The PDK used here is IHP SG13G2 with a modified .lib file: the timing, capacitance and power values were changed, while the .lef, .gds and wire RC files are unchanged. All results below are for the modified .lib, and differ from what the original PDK gives.

==> config.mk <==
export PLATFORM = ihp-sg13g2
export DESIGN_NAME = lfsr_encrypter_flat
export DESIGN_NICKNAME = d
export VERILOG_FILES = /design/src/rtl/enc_pkg.sv /design/src/rtl/lfsr_encrypter_if.sv /design/src/rtl/lfsr5.sv /design/src/rtl/lfsr_encrypter.sv /design/src/flat_wrapper.sv
export SDC_FILE = /design/constraint.sdc
export NUM_CORES = 1
export LEC_CHECK = 0
export BUFFER_PORTS_ARGS = -buffer_cell sg13g2_buf_2
export CORE_UTILIZATION = 40
export DETAILED_ROUTE_END_ITERATION = 16
export GPL_TIMING_DRIVEN = 0
export HOLD_SLACK_MARGIN = 0.08
export LIB_FILES = /design/modified/sg13g2_stdcell_typ_1p20V_25C.lib
export SLEW_MARGIN = 20
export SYNTH_ARGS = -nofsm -noshare
export SYNTH_HDL_FRONTEND = slang
export SYNTH_SLANG_ARGS = --single-unit
==> constraint.sdc <==
create_clock -name clk -period 1 [get_ports clk]
set_input_delay 0 -clock clk [delete_from_list [all_inputs] [get_ports clk]]
set_output_delay 0 -clock clk [all_outputs]
set_load 0.02 [all_outputs]
==> src/rtl/enc_pkg.sv <==
// Shared types and constants for the LFSR encrypter: FSM state encoding,
// the maximal-length 5-bit tap table and helpers for tap lookup and byte encryption.
package enc_pkg;

  typedef enum logic [2:0] {
    IDLE,
    LOAD,
    PRE,
    MSG,
    FIN,
    ERR
  } enc_state_t;

  localparam int         NUM_TAPS    = 6;
  localparam logic [3:0] MIN_PRE_LEN = 4'd5;
  localparam logic [2:0] MAX_TAP_SEL = 3'(NUM_TAPS - 1);

  localparam logic [4:0] LFSR_TAPS [NUM_TAPS] = '{
    5'h1E, 5'h1D, 5'h1B, 5'h17, 5'h14, 5'h12
  };

  // Out-of-range selections return an all-zero pattern; the FSM rejects them anyway.
  function automatic logic [4:0] tap_lookup(input logic [2:0] sel);
    logic [4:0] t;
    t = 5'h00;
    for (int i = 0; i < NUM_TAPS; i++) begin
      if (sel == 3'(i)) t = LFSR_TAPS[i];
    end
    return t;
  endfunction

  function automatic logic [7:0] enc_byte(input logic [7:0] x, input logic [4:0] s);
    return {x[7:5], x[4:0] ^ s};
  endfunction

endpackage

==> src/rtl/lfsr_encrypter_if.sv <==
// Data-memory port bundle between the encrypter (master) and dat_mem (slave).
// The read path is combinational: data_out follows raddr within the same cycle.
interface lfsr_encrypter_if;
  logic [7:0] raddr;
  logic [7:0] data_out;
  logic       wr_en;
  logic [7:0] waddr;
  logic [7:0] data_in;

  modport master (
    output raddr,
    output wr_en,
    output waddr,
    output data_in,
    input  data_out
  );

  modport slave (
    input  raddr,
    input  wr_en,
    input  waddr,
    input  data_in,
    output data_out
  );
endinterface

==> src/rtl/lfsr5.sv <==
// 5-bit Fibonacci-style LFSR: shifts left, feedback is the parity of the tapped bits.
// init loads the start value and takes priority over en.
module lfsr5 (
  input  logic       clk,
  input  logic       rst_n,
  input  logic       en,
  input  logic       init,
  input  logic [4:0] taps,
  input  logic [4:0] start,
  output logic [4:0] state
);

  always_ff @(posedge clk or negedge rst_n) begin
    if (!rst_n) begin
      state <= 5'h00;
    end else if (init) begin
      state <= start;
    end else if (en) begin
      state <= {state[3:0], ^(state & taps)};
    end
  end

endmodule

==> src/rtl/lfsr_encrypter.sv <==
// Reads plaintext from dat_mem, prepends a preamble, XORs the low 5 bits of each
// byte with an LFSR keystream and writes the ciphertext block back to dat_mem.
//
// state | meaning
// IDLE  | waiting for init after reset
// LOAD  | latch parameters, load LFSR with seed, validate configuration
// PRE   | write pre_len encrypted preamble bytes
// MSG   | read plaintext byte j, write encrypted byte k
// FIN   | run complete, done held until next init
// ERR   | illegal parameters, err held until next init
module lfsr_encrypter
  import enc_pkg::*;
#(
  parameter int unsigned PT_BASE = 0,
  parameter int unsigned CT_BASE = 64,
  parameter int unsigned LEN     = 64
) (
  input  logic                    clk,
  input  logic                    rst_n,
  input  logic                    init,
  input  logic [7:0]              preamble,
  input  logic [3:0]              pre_len,
  input  logic [2:0]              tap_sel,
  input  logic [4:0]              seed,
  lfsr_encrypter_if.master        mem,
  output logic                    busy,
  output logic                    done,
  output logic                    err
);

  localparam logic [7:0] PT_B   = 8'(PT_BASE);
  localparam logic [7:0] CT_B   = 8'(CT_BASE);
  localparam logic [7:0] LAST_K = 8'(LEN - 1);

  enc_state_t state;
  logic [7:0] k;
  logic [7:0] j;
  logic       wr_en_q;
  logic [7:0] preamble_q;
  logic [3:0] pre_q;
  logic [4:0] taps_q;
  logic [4:0] lfsr_s;
  logic [7:0] last_pre;
  logic [7:0] src_byte;
  logic [7:0] data_in_c;
  logic       bad_cfg;

  assign last_pre = {4'd0, pre_q} - 8'd1;
  assign bad_cfg  = (tap_sel > MAX_TAP_SEL) || (seed == 5'h00) || (pre_len < MIN_PRE_LEN);

  // The keystream advances exactly when a byte is written.
  lfsr5 u_lfsr (
    .clk   (clk),
    .rst_n (rst_n),
    .en    (wr_en_q),
    .init  (state == LOAD),
    .taps  (taps_q),
    .start (seed),
    .state (lfsr_s)
  );

  always_ff @(posedge clk or negedge rst_n) begin
    if (!rst_n) begin
      state      <= IDLE;
      k          <= 8'd0;
      j          <= 8'd0;
      wr_en_q    <= 1'b0;
      busy       <= 1'b0;
      done       <= 1'b0;
      err        <= 1'b0;
      preamble_q <= 8'h00;
      pre_q      <= 4'd0;
      taps_q     <= 5'h00;
    end else if (init) begin
      // init from any state, including mid-run, restarts through LOAD
      state   <= LOAD;
      k       <= 8'd0;
      j       <= 8'd0;
      wr_en_q <= 1'b0;
      busy    <= 1'b1;
      done    <= 1'b0;
      err     <= 1'b0;
    end else begin
      case (state)
        LOAD: begin
          preamble_q <= preamble;
          pre_q      <= pre_len;
          taps_q     <= tap_lookup(tap_sel);
          k          <= 8'd0;
          j          <= 8'd0;
          if (bad_cfg) begin
            state <= ERR;
            busy  <= 1'b0;
            err   <= 1'b1;
          end else begin
            state   <= PRE;
            wr_en_q <= 1'b1;
          end
        end
        PRE: begin
          k <= k + 8'd1;
          if (k == last_pre) state <= MSG;
        end
        MSG: begin
          k <= k + 8'd1;
          j <= j + 8'd1;
          if (k == LAST_K) begin
            state   <= FIN;
            wr_en_q <= 1'b0;
            busy    <= 1'b0;
            done    <= 1'b1;
          end
        end
        default: begin
          state <= state;
        end
      endcase
    end
  end

  always_comb begin
    src_byte  = (state == MSG) ? mem.data_out : preamble_q;
    data_in_c = wr_en_q ? enc_byte(src_byte, lfsr_s) : 8'h00;
  end

  assign mem.raddr   = PT_B + j;
  assign mem.waddr   = CT_B + k;
  assign mem.wr_en   = wr_en_q;
  assign mem.data_in = data_in_c;

endmodule

==> src/flat_wrapper.sv <==
// flat-port wrapper written by rule: the top's interface ports become plain ports
module lfsr_encrypter_flat import enc_pkg::*;
#(
  parameter int unsigned PT_BASE = 0,
  parameter int unsigned CT_BASE = 64,
  parameter int unsigned LEN     = 64
)
  (clk, rst_n, init, preamble, pre_len, tap_sel, seed, busy, done, err, mem_raddr, mem_wr_en, mem_waddr, mem_data_in, mem_data_out);
  lfsr_encrypter_if mem_i ();
  input  logic clk;
  input  logic rst_n;
  input  logic init;
  input  logic [7:0] preamble;
  input  logic [3:0] pre_len;
  input  logic [2:0] tap_sel;
  input  logic [4:0] seed;
  output logic busy;
  output logic done;
  output logic err;
  output wire logic [$bits(mem_i.raddr)-1:0] mem_raddr;
  output wire logic [$bits(mem_i.wr_en)-1:0] mem_wr_en;
  output wire logic [$bits(mem_i.waddr)-1:0] mem_waddr;
  output wire logic [$bits(mem_i.data_in)-1:0] mem_data_in;
  input wire logic [$bits(mem_i.data_out)-1:0] mem_data_out;
  assign mem_raddr = mem_i.raddr;
  assign mem_wr_en = mem_i.wr_en;
  assign mem_waddr = mem_i.waddr;
  assign mem_data_in = mem_i.data_in;
  assign mem_i.data_out = mem_data_out;
  lfsr_encrypter #(.PT_BASE(PT_BASE), .CT_BASE(CT_BASE), .LEN(LEN)) u_core (.clk(clk), .rst_n(rst_n), .init(init), .preamble(preamble), .pre_len(pre_len), .tap_sel(tap_sel), .seed(seed), .mem(mem_i), .busy(busy), .done(done), .err(err));
endmodule
==> ihp-sg13g2_excerpts/config.mk <==
# Some lines of ihp-sg13g2/config.mk
# A value set with ?= is a default, which the design's own settings replace.
export DONT_USE_CELLS += \
sg13g2_lgcp_1 \
sg13g2_sighold \
sg13g2_slgcp_1 \
sg13g2_dfrbp_2
export IO_PLACER_V ?= Metal2
export IO_PLACER_H ?= Metal3
export MIN_ROUTING_LAYER    ?= Metal2
export MAX_ROUTING_LAYER    ?= Metal5
==> ihp-sg13g2_excerpts/tech.lef <==
# Some lines of ihp-sg13g2/lef/sg13g2_tech.lef
LAYER Metal1
  TYPE ROUTING ;
  DIRECTION HORIZONTAL ;
  PITCH 0.42 ;
  WIDTH 0.16 ;
END Metal1
LAYER Metal2
  TYPE ROUTING ;
  DIRECTION VERTICAL ;
  PITCH 0.48 ;
  WIDTH 0.20 ;
END Metal2
LAYER Metal3
  TYPE ROUTING ;
  DIRECTION HORIZONTAL ;
  PITCH 0.42 ;
  WIDTH 0.20 ;
END Metal3
LAYER Metal4
  TYPE ROUTING ;
  DIRECTION VERTICAL ;
  PITCH 0.48 ;
  WIDTH 0.20 ;
END Metal4
LAYER Metal5
  TYPE ROUTING ;
  DIRECTION HORIZONTAL ;
  PITCH 0.42 ;
  WIDTH 0.20 ;
END Metal5
# Some lines of ihp-sg13g2/lef/sg13g2_stdcell.lef
SITE CoreSite
  CLASS CORE ;
  SIZE 0.48 BY 3.78 ;
END CoreSite
==> ihp-sg13g2_excerpts/setRC.tcl <==
# Some lines of ihp-sg13g2/setRC.tcl
# kohm/um and pF/um, for estimates until the routed wires are extracted.
set_layer_rc -layer Metal2 -resistance 2.53519E-03 -capacitance 1.69121E-04
set_layer_rc -layer Metal3 -resistance 1.54329E-03 -capacitance 1.82832E-04
set_layer_rc -layer Metal4 -resistance 6.31424E-04 -capacitance 1.66454E-04
set_layer_rc -layer Metal5 -resistance 6.84051E-04 -capacitance 8.57431E-05
set_wire_rc -signal -resistance 2.07259E-03 -capacitance 1.73072E-04
set_wire_rc -clock -resistance 2.48603E-03 -capacitance 1.44812E-04
==> ihp-sg13g2_excerpts/modified/cells.lib <==
/* modified .lib (not the original values) */
/* An excerpt, not the whole library; the values are the modified ones that the flow read. Cells:
   for some kinds of gate, the type with the most instances after synthesis of the first run. Some
   cells of the worst setup path after layout of the first run are included. Delay tables are given
   for some arcs of that path, cut to the rows and columns near its slews and loads. Further tables
   are examples, with their first few index points only. Other cells, attributes and tables are
   omitted. */
/* /design/modified/sg13g2_stdcell_typ_1p20V_25C.lib (modified) */
library (sg13g2_stdcell_typ_1p20V_25C) {
  delay_model : table_lookup;
  capacitive_load_unit (1,pf);
  leakage_power_unit : "1pW";
  time_unit : "1ns";
  voltage_unit : "1V";
  nom_voltage : 1.2;
  power_lut_template (POWER_7x7ds1) {
    variable_1 : input_transition_time;
    variable_2 : total_output_net_capacitance;
  }
  lu_table_template (TIMING_DELAY_7x7ds1) {
    variable_1 : input_net_transition;
    variable_2 : total_output_net_capacitance;
  }
  power_lut_template (passive_POWER_7x1ds1) {
    variable_1 : input_transition_time;
  }
  cell (sg13g2_a21oi_1) {
    area : 9.072;
    cell_leakage_power : 72.1205;
    pin (Y) {
      direction : "output";
      function : "!((A1*A2)+B1)";
      timing () {
        related_pin : "A1";
        timing_sense : negative_unate;
        timing_type : combinational;
        cell_rise (TIMING_DELAY_7x7ds1) {
          index_1 ("0.0186, 0.0966, 0.174");
          index_2 ("0.001, 0.0234");
          values ( \
            "0.0375282, 0.142962", \
            "0.0581182, 0.16893", \
            "0.0693893, 0.190762" \
          );
        }
      }
    }
    pin (A1) {
      direction : "input";
      capacitance : 0.0029235;
      rise_capacitance : 0.00289634;
      fall_capacitance : 0.00295066;
    }
    pin (A2) {
      direction : "input";
      capacitance : 0.00295801;
      rise_capacitance : 0.00300295;
      fall_capacitance : 0.00291307;
    }
    pin (B1) {
      direction : "input";
      capacitance : 0.00279194;
      rise_capacitance : 0.00286034;
      fall_capacitance : 0.00272356;
    }
  }
  cell (sg13g2_and2_1) {
    area : 9.072;
    cell_leakage_power : 81.1899;
    pin (X) {
      direction : "output";
      function : "(A*B)";
      timing () {
        related_pin : "A";
        timing_sense : positive_unate;
        timing_type : combinational;
        cell_rise (TIMING_DELAY_7x7ds1) {
          index_1 ("0.0186, 0.0966, 0.174");
          index_2 ("0.001, 0.0234, 0.039");
          values ( \
            "0.0490601, 0.0999607, 0.132301", \
            "0.0728805, 0.124501, 0.156785", \
            "0.0885121, 0.140744, 0.173196" \
          );
        }
      }
    }
    pin (A) {
      direction : "input";
      capacitance : 0.00274596;
      rise_capacitance : 0.00274792;
      fall_capacitance : 0.002744;
    }
    pin (B) {
      direction : "input";
      capacitance : 0.00273901;
      rise_capacitance : 0.00279666;
      fall_capacitance : 0.00268136;
    }
  }
  cell (sg13g2_buf_1) {
    area : 7.2576;
    cell_leakage_power : 51.849;
    pin (X) {
      direction : "output";
      function : "A";
    }
    pin (A) {
      direction : "input";
      capacitance : 0.00194652;
      rise_capacitance : 0.00197175;
      fall_capacitance : 0.00192128;
    }
  }
  cell (sg13g2_buf_8) {
    area : 23.5872;
    pin (X) {
      direction : "output";
      function : "A";
      timing () {
        related_pin : "A";
        timing_sense : positive_unate;
        timing_type : combinational;
        cell_fall (TIMING_DELAY_7x7ds1) {
          index_1 ("0.0186, 0.0966");
          index_2 ("0.001, 0.1872");
          values ( \
            "0.0674537, 0.137585", \
            "0.107212, 0.178638" \
          );
        }
      }
    }
    pin (A) {
      direction : "input";
      capacitance : 0.00736657;
      rise_capacitance : 0.00748961;
      fall_capacitance : 0.00724354;
    }
  }
  cell (sg13g2_dfrbpq_1) {
    area : 48.9888;
    cell_leakage_power : 306.31;
    pin (Q) {
      direction : "output";
      function : "IQ";
    }
    pin (CLK) {
      direction : "input";
      capacitance : 0.00207726;
      rise_capacitance : 0.00222701;
      fall_capacitance : 0.00190255;
      internal_power () {
        rise_power (passive_POWER_7x1ds1) {
          index_1 ("0.0186, 0.0966");
          values ( \
            "0.0082851, 0.00799537" \
          );
        }
      }
    }
    pin (D) {
      direction : "input";
      capacitance : 0.00106471;
      rise_capacitance : 0.00105715;
      fall_capacitance : 0.00107229;
    }
    pin (RESET_B) {
      direction : "input";
      capacitance : 0.00381499;
      rise_capacitance : 0.00382244;
      fall_capacitance : 0.00380879;
    }
    ff (IQ,IQN) {
      clear : "RESET_B'";
      clocked_on : "CLK";
      next_state : "D";
    }
  }
  cell (sg13g2_dfrbpq_2) {
    area : 50.8032;
    pin (Q) {
      direction : "output";
      function : "IQ";
      timing () {
        related_pin : "CLK";
        timing_sense : non_unate;
        timing_type : rising_edge;
        cell_rise (TIMING_DELAY_7x7ds1) {
          index_1 ("0.0186, 0.0966");
          index_2 ("0.001, 0.0468");
          values ( \
            "0.222747, 0.318196", \
            "0.272687, 0.368124" \
          );
        }
      }
    }
    pin (CLK) {
      direction : "input";
      capacitance : 0.00208429;
      rise_capacitance : 0.0022343;
      fall_capacitance : 0.00190928;
    }
    pin (D) {
      direction : "input";
      capacitance : 0.00106746;
      rise_capacitance : 0.00106;
      fall_capacitance : 0.00107493;
    }
    pin (RESET_B) {
      direction : "input";
      capacitance : 0.00384804;
      rise_capacitance : 0.00385581;
      fall_capacitance : 0.00384157;
    }
    ff (IQ,IQN) {
      clear : "RESET_B'";
      clocked_on : "CLK";
      next_state : "D";
    }
  }
  cell (sg13g2_inv_1) {
    area : 5.4432;
    cell_leakage_power : 41.5821;
    pin (Y) {
      direction : "output";
      function : "!(A)";
      timing () {
        related_pin : "A";
        timing_sense : negative_unate;
        timing_type : combinational;
        cell_rise (TIMING_DELAY_7x7ds1) {
          index_1 ("0.0186, 0.0966, 0.174");
          index_2 ("0.001, 0.0234");
          values ( \
            "0.0195365, 0.0806521", \
            "0.0378417, 0.12101", \
            "0.0469863, 0.152978" \
          );
        }
      }
    }
    pin (A) {
      direction : "input";
      capacitance : 0.00312552;
      rise_capacitance : 0.00318193;
      fall_capacitance : 0.00306912;
    }
  }
  cell (sg13g2_mux2_1) {
    area : 18.144;
    cell_leakage_power : 91.1454;
    pin (X) {
      direction : "output";
      function : "(!S*A0)+(S*A1)";
      timing () {
        related_pin : "A0";
        timing_sense : positive_unate;
        timing_type : combinational;
        cell_rise (TIMING_DELAY_7x7ds1) {
          index_1 ("0.0186, 0.0966");
          index_2 ("0.001, 0.0234, 0.039");
          values ( \
            "0.0660981, 0.125182, 0.16232", \
            "0.0958103, 0.155173, 0.192392" \
          );
        }
      }
      internal_power () {
        related_pin : "S";
        rise_power (POWER_7x7ds1) {
          index_1 ("0.0186, 0.0966");
          index_2 ("0.001, 0.0234, 0.039");
          values ( \
            "0.00971214, 0.0101194, 0.0101488", \
            "0.00961441, 0.010001, 0.0100635" \
          );
        }
      }
    }
    pin (A0) {
      direction : "input";
      capacitance : 0.00255811;
      rise_capacitance : 0.00259717;
      fall_capacitance : 0.00251903;
    }
    pin (A1) {
      direction : "input";
      capacitance : 0.00265384;
      rise_capacitance : 0.00269275;
      fall_capacitance : 0.00261493;
    }
    pin (S) {
      direction : "input";
      capacitance : 0.00464629;
      rise_capacitance : 0.00468886;
      fall_capacitance : 0.00460371;
    }
  }
  cell (sg13g2_nand2_1) {
    area : 7.2576;
    cell_leakage_power : 42.2477;
    pin (Y) {
      direction : "output";
      function : "!(A*B)";
    }
    pin (A) {
      direction : "input";
      capacitance : 0.00288593;
      rise_capacitance : 0.00292764;
      fall_capacitance : 0.00284422;
    }
    pin (B) {
      direction : "input";
      capacitance : 0.00297812;
      rise_capacitance : 0.00309603;
      fall_capacitance : 0.0028602;
    }
  }
  cell (sg13g2_nand2b_2) {
    area : 14.5152;
    pin (Y) {
      direction : "output";
      function : "!(!A_N*B)";
      timing () {
        related_pin : "B";
        timing_sense : negative_unate;
        timing_type : combinational;
        cell_fall (TIMING_DELAY_7x7ds1) {
          index_1 ("0.0186, 0.0966");
          index_2 ("0.001, 0.0468, 0.078");
          values ( \
            "0.0288713, 0.135551, 0.205609", \
            "0.0509758, 0.178895, 0.249744" \
          );
        }
      }
    }
    pin (A_N) {
      direction : "input";
      capacitance : 0.00219968;
      rise_capacitance : 0.00223209;
      fall_capacitance : 0.00216728;
    }
    pin (B) {
      direction : "input";
      capacitance : 0.00561566;
      rise_capacitance : 0.00570838;
      fall_capacitance : 0.00552294;
    }
  }
  cell (sg13g2_nor2_1) {
    area : 7.2576;
    cell_leakage_power : 49.7541;
    pin (Y) {
      direction : "output";
      function : "!(A+B)";
    }
    pin (A) {
      direction : "input";
      capacitance : 0.00240214;
      rise_capacitance : 0.00237962;
      fall_capacitance : 0.00242465;
    }
    pin (B) {
      direction : "input";
      capacitance : 0.00230606;
      rise_capacitance : 0.00236429;
      fall_capacitance : 0.00224782;
    }
  }
  cell (sg13g2_nor2_2) {
    area : 10.8864;
    pin (Y) {
      direction : "output";
      function : "!(A+B)";
      timing () {
        related_pin : "B";
        timing_sense : negative_unate;
        timing_type : combinational;
        cell_fall (TIMING_DELAY_7x7ds1) {
          index_1 ("0.0186, 0.0966, 0.174");
          index_2 ("0.001, 0.0234, 0.039");
          values ( \
            "0.0140275, 0.0338034, 0.046189", \
            "0.0274296, 0.0618054, 0.0777024", \
            "0.0344931, 0.0801334, 0.100468" \
          );
        }
      }
    }
    pin (A) {
      direction : "input";
      capacitance : 0.00458462;
      rise_capacitance : 0.0045485;
      fall_capacitance : 0.00462074;
    }
    pin (B) {
      direction : "input";
      capacitance : 0.00442741;
      rise_capacitance : 0.00454338;
      fall_capacitance : 0.00431143;
    }
  }
  cell (sg13g2_o21ai_1) {
    area : 9.072;
    cell_leakage_power : 58.2544;
    pin (Y) {
      direction : "output";
      function : "!((A1+A2)*B1)";
      timing () {
        related_pin : "A2";
        timing_sense : negative_unate;
        timing_type : combinational;
        cell_rise (TIMING_DELAY_7x7ds1) {
          index_1 ("0.0186, 0.0966, 0.174");
          index_2 ("0.001, 0.0234");
          values ( \
            "0.0754441, 0.27911", \
            "0.113388, 0.32507", \
            "0.140019, 0.369966" \
          );
        }
      }
    }
    pin (A1) {
      direction : "input";
      capacitance : 0.00246123;
      rise_capacitance : 0.00252885;
      fall_capacitance : 0.00239361;
    }
    pin (A2) {
      direction : "input";
      capacitance : 0.00243864;
      rise_capacitance : 0.0025751;
      fall_capacitance : 0.00230217;
    }
    pin (B1) {
      direction : "input";
      capacitance : 0.00234303;
      rise_capacitance : 0.00240872;
      fall_capacitance : 0.00227734;
    }
  }
  cell (sg13g2_or4_1) {
    area : 14.5152;
    cell_leakage_power : 93.0817;
    pin (X) {
      direction : "output";
      function : "(A+B+C+D)";
      timing () {
        related_pin : "A";
        timing_sense : positive_unate;
        timing_type : combinational;
        cell_rise (TIMING_DELAY_7x7ds1) {
          index_1 ("0.0186, 0.0966");
          index_2 ("0.001, 0.0234");
          values ( \
            "0.064848, 0.131703", \
            "0.106205, 0.172913" \
          );
        }
      }
    }
    pin (A) {
      direction : "input";
      capacitance : 0.00269136;
      rise_capacitance : 0.00270506;
      fall_capacitance : 0.00267767;
    }
    pin (B) {
      direction : "input";
      capacitance : 0.00259704;
      rise_capacitance : 0.00263354;
      fall_capacitance : 0.00256054;
    }
    pin (C) {
      direction : "input";
      capacitance : 0.00256297;
      rise_capacitance : 0.00261598;
      fall_capacitance : 0.00250996;
    }
    pin (D) {
      direction : "input";
      capacitance : 0.00247758;
      rise_capacitance : 0.00258603;
      fall_capacitance : 0.00236913;
    }
  }
  cell (sg13g2_xor2_1) {
    area : 14.5152;
    cell_leakage_power : 129.372;
    pin (X) {
      direction : "output";
      function : "(A^B)";
      timing () {
        related_pin : "A";
        timing_sense : non_unate;
        timing_type : combinational;
        cell_rise (TIMING_DELAY_7x7ds1) {
          index_1 ("0.0186, 0.0966, 0.174");
          index_2 ("0.001, 0.0234");
          values ( \
            "0.0463937, 0.150627", \
            "0.0689983, 0.176776", \
            "0.0828315, 0.198788" \
          );
        }
      }
      internal_power () {
        related_pin : "B";
        rise_power (POWER_7x7ds1) {
          index_1 ("0.0186, 0.0966, 0.174");
          index_2 ("0.001, 0.0234, 0.039");
          values ( \
            "0.00853478, 0.00803189, 0.0077719", \
            "0.00769779, 0.00763111, 0.00746313", \
            "0.00751085, 0.00753628, 0.007413" \
          );
        }
      }
    }
    pin (A) {
      direction : "input";
      capacitance : 0.00413659;
      rise_capacitance : 0.00418583;
      fall_capacitance : 0.00408735;
    }
    pin (B) {
      direction : "input";
      capacitance : 0.00369764;
      rise_capacitance : 0.00375607;
      fall_capacitance : 0.0036392;
    }
  }
}
Results with the modified .lib:
# --- After elaboration in Yosys (flattened, before gate mapping) ---
# Index checks and enable logic that the tools add are counted.
op_classes:
  n_bitwise: 3
  add_sub_neg: 4
  n_lt_le_gt_ge: 2
  n_eq_ne: 14
  muxes: 32
  reduce_logical: 20
ops:
  columns: ["operator", "n"]
  rows:
  - ["$mux 5", 8]
  - ["$mux 8", 4]
  - ["$pmux 8 s2", 2]
  - ["$add 8x1->8 const B", 2]
  - ["$eq 3x2->1 const B", 4]
  - ["$mux 3", 4]
  - ["$mux 1", 11]
  - ["$reduce_bool 2->1", 5]
  - ["$ne 3x2->1 const B", 3]
  - ["$pmux 3 s3", 1]
  - ["$reduce_and 3->1", 3]
  - ["$add 7x8->8 const A", 1]
  - ["$eq 8x6->1 const B", 1]
  - ["$eq 8x8->1", 1]
  - ["$eq 3x1->1 const B", 2]
  - ["$eq 3x3->1 const B", 2]
  - ["$reduce_and 2->1", 3]
  - ["$reduce_bool 3->1", 2]
  - ["$and 5x5->5", 1]
  - ["$logic_not 5->1", 1]
  - ["$reduce_xor 5->1", 1]
  - ["$sub 4x1->5 const B", 1]
  - ["$xor 5x5->5", 1]
  - ["$lt 4x3->1 const B", 1]
  - ["other kinds (8)", 10]
word_totals:
  reg_bits: 45
  elab_cells: 86
  output_inout_bits: 28
  inputBits: 31

# --- Logic depth before layout (Yosys ltp) ---
# Gate-level depths: netlist of the first run.
logic_depth:
  word_depth: 7
  ltp_mapped: 7
  depth_no_buf: 6

# --- Cells and area by module ---
# Synthesis of the first run repeated with hierarchy kept, for this count alone.
hier_totals:
  hier_cells: 258
  hier_area_um2: 4430.7
by_module_without_submodules:
  columns: ["mod", "cells_each", "area_per_inst_um2", "seq_area_each_um2", "n_inst"]
  rows:
  - ["lfsr_encrypter", 218, 3851.9, 1959.6, 1]
  - ["lfsr5", 40, 578.8, 244.9, 1]

# --- Least setup slack after synthesis of the first run ---
# Ideal clock, no wire load.
synth_path:
  path_kind: "register -> register"
  from: "register u_core.k[3]"
  to: "register u_core.state[2]"
  path_stages_with_launch: 7
  slack_ns: -0.091
  period_less_slack_ns: 1.091
  arrival_ns: 0.916
  setup_time_ns: 0.175
  required_time_ns: 0.825
  n_path_buf: 0
  path_cell_list: "dfrbpq_1 -> nand3_1 -> or4_1 -> and3_1 -> nor3_2 -> a221oi_1 -> o21ai_1"
synth_via:
  elab_chain_len: 3
  word_cells_on_any_way: 5
  cone_classes: "eq/ne (4); reduce/logical (1)"
synth_lines:
  columns: ["element", "line", "rtl"]
  rows:
  - ["start: declaration", "lfsr_encrypter.sv:36", "logic [7:0] k;"]
  - ["start signal: assignment", "lfsr_encrypter.sv:101", "k <= k + 8'd1;"]
  - ["start signal: assignment", "lfsr_encrypter.sv:105", "k <= k + 8'd1;"]
  - ["$eq 8x8->1 / $eq 8x6->1 (equally long branches)", "lfsr_encrypter.sv:102, lfsr_encrypter.sv:107", null]
  - ["$ne 3x2->1 (no line)", null, null]
  - ["$reduce_and 3->1 (no line) *", null, null]
  - ["end signal: assignment", "lfsr_encrypter.sv:115", "state <= state;"]
  - ["end: declaration", "lfsr_encrypter.sv:35", "enc_state_t state;"]
# Every way passes the cells marked *; elsewhere a longest branch is shown, timed or not.
# A chain may end at the register's enable or synchronous reset.

# --- Worst setup path in the final report of the first run ---
layout_path:
  from: "register u_core.state[0]"
  to: "register u_core.k[4]"
layout_via:
  elab_chain_len: 4
  word_cells_on_any_way: 7
  cone_classes: "eq/ne (3); mux (2); reduce/logical (2)"
layout_lines:
  columns: ["element", "line", "rtl"]
  rows:
  - ["$eq 3x2->1", "lfsr_encrypter.sv:84", "case (state)"]
  - ["$reduce_or 2->1 (no line)", null, null]
  - ["$pmux 8 s2", "lfsr_encrypter.sv:84", null]
  - ["$mux 8", "lfsr_encrypter.sv:74", "end else if (init) begin"]
# Parallel ways exist; a longest one is shown, timed or not.

# --- Use of the excerpt's cells after synthesis of the first run ---
synth_cell_usage:
  columns: ["cell_type", "n", "area_um2"]
  rows:
  - ["dfrbpq_1", 45, 2204.5]
  - ["mux2_1", 26, 471.7]
  - ["nor2_1", 26, 188.7]
  - ["nand2_1", 19, 137.9]
  - ["a21oi_1", 16, 145.2]
  - ["o21ai_1", 15, 136.1]
  - ["xor2_1", 14, 203.2]
  - ["and2_1", 11, 99.8]
  - ["buf_1", 11, 79.8]
  - ["inv_1", 10, 54.4]
  - ["buf_8", 1, 23.6]
  - ["nand2b_2", 1, 14.5]
  - ["or4_1", 1, 14.5]
  - ["types not in the excerpt (18)", 64, 716.6]
  - ["all cells", 260, 4490.5]

# --- Cell delays on the worst setup path of the routed design of the first run ---
# With extracted wires. A load is pins plus wire; the timer also models wire resistance, so a delay can differ from the table's value at that load.
layout_launch:
  path_kind: "register -> register"
  launch_clock_arrival_ns: 0.2385
layout_arcs:
  columns: ["cell_type", "arc", "edges", "input_wire_delay_ns", "in_slew_ns", "fanout", "load_cap_pF", "cell_delay_ns"]
  rows:
  - ["dfrbpq_2", "CLK->Q", "rise->rise", 0.0000, 0.0439, 3, 0.0159, 0.2698]
  - ["buf_2", "A->X", "rise->rise", 0.0002, 0.0601, 2, 0.0121, 0.0996]
  - ["nand2b_2", "B->Y", "rise->fall", 0.0002, 0.0392, 2, 0.0155, 0.0702]
  - ["buf_8", "A->X", "fall->fall", 0.0001, 0.0626, 5, 0.0221, 0.0979]
  - ["o21ai_1", "A2->Y", "fall->rise", 0.0001, 0.0267, 2, 0.0141, 0.1986]
  - ["buf_2", "A->X", "rise->rise", 0.0003, 0.2163, 2, 0.0195, 0.1679]
  - ["buf_8", "A->X", "rise->rise", 0.0004, 0.0596, 8, 0.0501, 0.1013]
  - ["nor2_2", "B->Y", "rise->fall", 0.0011, 0.0410, 1, 0.0031, 0.0201]
layout_capture:
  arrival_ns: 1.2661
  required_time_ns: 1.0960
  slack_ns: -0.1702

Results with the modified .lib:
==> results of run 1 <==
layout make-up:
cell class | instances | area [um^2]
inverters | 10 | 54.43
fillers | 570 | 4344
clock buffers | 16 | 186.9
multi-input cells | 190 | 2181
plain buffers | 14 | 179.6
flip-flops and latches | 45 | 2226
repair buffers | 129 | 1606
power by group through the flow:
stage          combinational [mW]  sequential (mW)  clock, mW
2_1_floorplan                1.45             2.58          0
3_3_place_gp                 1.83             2.63          0
3_5_place_dp                 1.92             2.64          0
4_1_cts                      2.65             2.61      0.774
5_1_grt                      2.93             2.68      0.860
6_report                     2.70             2.62      0.758
routing by layer:
metal / share of wire, % / GRT usage, % / up-vias
Metal5: 0 / 0 / -
Metal4: 1.4 / 0 / 0
Metal3: 42 / 10.96 / 25
Metal2: 56 / 18.78 / 968
Metal1: - / - / 1198
worst max path at each step:
stage,start,endpoint,slack [ns],cells past startpoint
final,u_core.state[0],u_core.k[4],-0.17,7
after CTS,u_core.state[0],mem_data_in[1],-0.15,7
after detailed placement,u_core.state[2],u_core.preamble_q[1],-0.73,7
after global routing,u_core.state[0],mem_data_in[4],-0.24,7
after floorplan,u_core.state[2],u_core.pre_q[1],-0.02,5
after global placement,u_core.k[3],u_core.state[2],-0.20,6
layout by cell type, fill, tap and decap left out, types with 3 or more instances in the layout:
| cell | netlist | routed |
|---|---|---|
| nand2_1 | 19 | 16 |
| dfrbpq_1 | 45 | 33 |
| nor4_1 | 3 | 3 |
| buf_1 | 11 | 42 |
| nand2b_1 | 6 | 5 |
| o21ai_1 | 15 | 15 |
| nor3_2 | 1 | 4 |
| inv_1 | 10 | 10 |
| xnor2_1 | 12 | 12 |
| nor2b_2 | 1 | 3 |
| mux2_1 | 26 | 26 |
| buf_2 | 1 | 62 |
| buf_8 | 1 | 19 |
| nand3_1 | 8 | 8 |
| nor2b_1 | 13 | 11 |
| dfrbpq_2 | 0 | 12 |
| a21oi_1 | 16 | 15 |
| dlygate4sd3_1 | 0 | 23 |
| and2_1 | 11 | 11 |
| buf_4 | 2 | 10 |
| nand2_2 | 1 | 4 |
| a22oi_1 | 3 | 3 |
| nor2_2 | 0 | 11 |
| nor2_1 | 26 | 15 |
| buf_16 | 0 | 3 |
| xor2_1 | 14 | 14 |
kinds of logic (layout without fill, tap and decap cells):
kind of cell           count (synthesis)  after routing  share of synthesized area (%)
AND/OR/NAND/NOR                      100            100                          19.43
flip-flops                            45             45                          49.09
AO/OA/AOI/OAI                         38             38                          8.200
XOR/XNOR                              26             26                          8.404
multiplexers                          26             26                          10.51
buffers and inverters                 25            169                          4.364
registers in the layout (all words and copies together), names as in the netlist:
signal and cells:
u_core.taps_q 5, u_core.busy 1, u_core.mem.wr_en 1, u_core.err 1, u_core.k 8, u_core.u_lfsr.state 5
u_core.j 8, u_core.pre_q 4, u_core.preamble_q 8, u_core.done 1, u_core.state 3
worst reg2reg max path: cells and delay by family (launching register included):
| family | cells | stage delay [ns] |
|---|---|---|
| buf+inv | 4 | 0.47 |
| simple gates | 2 | 0.09 |
| compound gates | 1 | 0.20 |
| flops | 1 | 0.27 |
through the flow:
stage	instances	cell area, um^2	power, mW	setup TNS, ns	util [%]
global route	404	6434	6.474	-7.727	59.70
finish	404	6434	6.078	-4.732	59.70
floorplan	260	4525	4.024	-0.2289	-
detailed placement	335	5175	4.556	-14.06	48.01
CTS	405	6407	6.035	-4.260	59.44
global placement	318	5051	4.457	-5.311	46.87
repair_timing:
action                                  CTS  global route
pin swaps                                28             9
setup buffers                            33             2
hold buffers                             23             0
endpoints found under the setup margin   49            53
hold endpoints to repair                 27             0
gates resized for setup                  65             9
==> key figures, run 1 <==
Synthesis
  – Post-synth top cells: dfrbpq_1 (45), mux2_1 (26), nor2_1 (26), nand2_1 (19), a21oi_1 (16)
  – Top-count cell post-synth: dfrbpq_1
  – Mapped cell area: 4491 um^2
  – Yosys top cell by area: dfrbpq_1
  – Most used DFF post-synth: dfrbpq_1
  – Yosys warning total: 1
  – Synthesized net count: about 290
  – Yosys top cell area share: between 40 and 50%
  – Mapped Cells: 260
  – Seq/Total Area, Yosys: 49.09%
  – Largest cells by area after synthesis: dfrbpq_1 (49%), mux2_1 (11%), xor2_1 (4.5%)
  – Register bit total from synthesis: 45
  – Syn Area/Cell: 17.27 um^2
  – Netlist cell types: 31

Routing
  – Metal2 wire length: 5.492 mm
  – Drt pass-1 iters: 4
  – Vias post-DR: ~2,200
  – Iter 0 DRT Violations: around 140
  – WL Metal3: 4.151 mm
  – Post-route ant nets: 0
  – Drt total wl: 9.783 mm
  – Drt wl/cell: 24.22 um
  – Wire length on Metal4: 139 um
  – Residual DRC: 0
  – Via-to-Cell Ratio: 5.423

Place
  – Hpwl dp: between 6 and 7 mm
  – # port buffers: slightly below 60
  – Gpl congestion: 0.4808
  – Pre-CTS setup slack: -0.7268 ns

STA
  – Final period util: 117.0%
  – Setup Viol. Count Final: slightly above 40
  – Clock Skews: 0.006185 ns
  – RSZ-0062 raised after global routing: yes
  – Tmin final: 1.170 ns
  – Slew Limit Fails: 0
  – Fin. Hold Viols: 0
  – Worst rel slew slack: around 91%
  – WHS: between 0.1 and 0.15 ns
  – F_max: between 800 and 900 MHz
  – Max-fanout violation count: 0
  – Slew @ Worst Pin: ~0.22 ns
  – Final setup margin: -0.1702 ns

Flow run
  – Max-cap violations: 0

Global route
  – Largest net degree at the start of global routing: 9
  – GRT overflow: 0
  – Total GRT Usage: under 10%
  – Number of global-route vias before repair: 2,375
  – First-pass GRT wire length: 15.98 mm
  – Initial antenna violation count: 0

Hold path
  – Worst Hold Class: input pin to async pin

Critical path
  – Max stage delay cell, worst path: dfrbpq_2
  – Worst Path Required: 1.10 ns
  – Crit path cell chain: buf_2 -> nand2b_2 -> buf_8 -> o21ai_1 -> buf_2 -> buf_8 -> nor2_2
  – Worst reg2reg endpoint: u_core.k[4]
  – Crit Path Max Fanout: 8
  – Top delay family on crit path: buffers and inverters
  – Worst EP arrival: 1.27 ns
  – FF-to-FF path depth: 7
  – Crit. End Element: flop
  – Reg2Reg Launch Point: u_core.state[0]
  – WS Path Type: flop to flop
  – Worst Path Buf+Inv: 4
  – Worst Setup Start Kind: flop
  – Reg-to-reg slack, setup: -0.17 ns
  – Worst path max stage delay: approximately 0.27 ns

Clock network
  – Clk buf depth: 2
  – CTS tree: done
  – Total CTS buffers: 9
  – Clock Sinks: 45
  – H-Tree Depth: 3
  – CTS clk-pin slew, worst paths: 0.04 ns
  – Clk root buf: buf_4
  – Worst skew pair latency: 0.24 ns

Floorplan
  – # rows: 27
  – Core Area: 10,780 um^2
  – Die width: 141.0 um
  – Die height: 141.0 um
  – Die ar.: ~20,000 um^2
  – Initial Utilization: a little over two fifths
  – Num tapcells: 0
  – I/O pins: 59

Power and ir drop
  – Clock power frac: 12.5%
  – Seq pwr share: a little over two fifths
  – Maximum VDD drop: 7971 uV
  – Pint: 4.465 mW
  – Sw Share: 26.55%
  – Net switching power: between 1.5 and 2 mW
  – Leakage: 166.0 nW
  – Power density over the cells: 944.7 nW/um^2
  – Logic pwr share: 44.5%

Cells and area
  – Share of cells above drive strength 1: approximately a third
  – # diodes: 0
  – Area added between synthesis and finish: 43.27%
  – Nets: 430

Status
  – Status: complete, but fails checks
  – Failing checks: negative setup slack
Power figures use the tool's default switching activity.
==> run 2: changes to the inputs <==
- BUFFER_PORTS_ARGS: -buffer_cell sg13g2_buf_2 -> -buffer_cell sg13g2_buf_1
- CTS_CLUSTER_SIZE: unset -> 8
Results with the modified .lib:
==> key figures, run 2 (synthesized netlist as in run 1, its figures left out) <==
Critical path
  – Worst reg2reg endpoint: u_core.state[1]
  – Worst path max stage delay: between 0.2 and 0.3 ns
  – Max stage delay cell, worst path: dfrbpq_2
  – Worst Setup Start Kind: flop
  – FF-to-FF path depth: 7
  – Crit Path Max Fanout: 6
  – Worst Path Required: around 1.1 ns
  – Crit. End Element: flop
  – WS Path Type: flop to flop
  – Worst EP arrival: 1.28 ns
  – Reg2Reg Launch Point: u_core.k[7]
  – Crit path cell chain: nand2b_1 -> or4_1 -> buf_2 -> nand2_2 -> a221oi_1 -> buf_1 -> mux2_1
  – Reg-to-reg slack, setup: -0.19 ns

Global route
  – GRT overflow: 0
  – Total GRT Usage: 7.047%
  – Initial antenna violation count: 0
  – Number of global-route vias before repair: 2,362
  – Largest net degree at the start of global routing: 9
  – First-pass GRT wire length: 15.54 mm

Floorplan
  – Die width: 141.0 um
  – # rows: 27
  – Die ar.: slightly below 20,000 um^2
  – Core Area: 10,780 um^2
  – Die height: 141.0 um
  – Initial Utilization: a little over two fifths
  – I/O pins: 59
  – Num tapcells: 0

Hold path
  – Worst Hold Class: input pin to flop
  – Hold Path End: u_core.j[3]
  – Hold Path Depth: 5
  – Worst Hold Launch: init

Clock network
  – Worst skew pair latency: 0.24 ns
  – Clock Sinks: between 40 and 50
  – Clk root buf: buf_4
  – CTS tree: done
  – CTS clk-pin slew, worst paths: 0.05 ns
  – H-Tree Depth: 3
  – Clk buf depth: 2
  – Total CTS buffers: 9

STA
  – Clock Skews: about 0.0058 ns
  – Fin. Hold Viols: 0
  – Max-fanout violation count: 0
  – Tmin final: 1.185 ns
  – RSZ-0062 raised after global routing: yes
  – WHS: 0.1043 ns
  – Setup Viol. Count Final: 44
  – Worst rel slew slack: 88.56%
  – Final period util: 118.5%
  – F_max: about 840 MHz
  – Final setup margin: -0.1850 ns
  – Slew @ Worst Pin: 0.2868 ns
  – Slew Limit Fails: 0
  – Setup TNS: -4.351 ns

Power and ir drop
  – Leakage: around 170 nW
  – Power density over the cells: 942.7 nW/um^2
  – Maximum VDD drop: 12,580 uV

Cells and area
  – Nets: 442
  – # diodes: 0
  – Area added between synthesis and finish: 43.92%
  – Final core utilization: about three fifths
  – Most frequent cells in the layout: buf_1 (98), dfrbpq_1 (33), dlygate4sd3_1 (28)
  – Final instance area: 6463 um^2
  – Top Registers: u_core.j x8, u_core.k x8, u_core.preamble_q x8
  – Most common cell after layout, fill and taps aside: buf_1
  – Share of cells above drive strength 1: 19.47%

Place
  – # port buffers: 58
  – Placed cell area: 5062 um^2
  – Hpwl dp: between 6 and 7 mm
  – Gpl congestion: about 0.48

Routing
  – Drt total wl: 9.915 mm
  – Iter 0 DRT Violations: 159
  – Drt pass-1 iters: 5
  – Vias post-DR: 2,282
  – Post-route ant nets: 0
  – Drt wl/cell: 23.83 um
  – Residual DRC: 0
  – Via-to-Cell Ratio: about 5.5

Status
  – Status: complete, but fails checks
  – Failing checks: negative setup slack

Flow run
  – Max-cap violations: 0
## run 2: critical path, delay by kind of cell, from the launching register on
| family | cells | cell delay [ns] |
|---|---|---|
| buf+inv | 2 | 0.23 |
| mux | 1 | 0.13 |
| flops | 1 | 0.29 |
| simple gates | 3 | 0.24 |
| compound gates | 1 | 0.16 |
## run 2: cell type report
| class | instances | area [um^2] |
|---|---|---|
| fillers | 555 | 4315 |
| flip-flops and latches | 45 | 2226 |
| multi-input cells | 190 | 2181 |
| repair buffers | 141 | 1635 |
| clock buffers | 16 | 186.9 |
| plain buffers | 14 | 179.6 |
| inverters | 10 | 54.43 |
## run 2: power by group
part / switching (mW) / internal (mW) / total, mW
clock: 0.349 / 0.409 / 0.759
combinational: 1.05 / 1.67 / 2.72
sequential: 0.243 / 2.37 / 2.62
## run 2: worst max-delay path by stage
stage	from	endpoint	slack (ns)	cells past startpoint
2_1_floorplan	u_core.state[2]	u_core.pre_q[1]	-0.02	5
6_report	u_core.k[7]	u_core.state[1]	-0.19	7
4_1_cts	u_core.k[5]	u_core.state[2]	-0.17	6
5_1_grt	u_core.state[1]	u_core.state[1]	-0.25	7
3_5_place_dp	u_core.state[2]	u_core.preamble_q[0]	-0.71	7
3_3_place_gp	rst_n	u_core.preamble_q[1]	-0.35	1
## run 2: per-layer routing
| layer | part of all wire [%] | vias up | track usage, % | wire length [um] |
|---|---|---|---|---|
| Metal1 | - | 1217 | - | - |
| Metal2 | 53 | 1017 | 17.68 | 5209 |
| Metal3 | 44 | 48 | 11.17 | 4366 |
| Metal4 | 3.4 | 0 | 0.09365 | 338 |
| Metal5 | 0 | - | 0 | 0 |
## run 2: stage by stage
step                      power [mW]  cells  setup slack [ns]
after floorplan                4.024    260          -0.02107
after global placement         4.405    318           -0.3521
after detailed placement       4.519    334           -0.7140
after CTS                      6.030    408           -0.1720
after global routing           6.485    416           -0.2492
final                          6.093    416           -0.1850
## run 2: what timing repair did
item                                    in CTS  in global routing
gates resized for setup                     68                 14
setup buffers                               34                  9
pin swaps                                   29                 16
hold buffers                                28                  0
endpoints found under the hold margin       25                  0
endpoints found under the setup margin      49                 47
gates cloned                                 0                  0
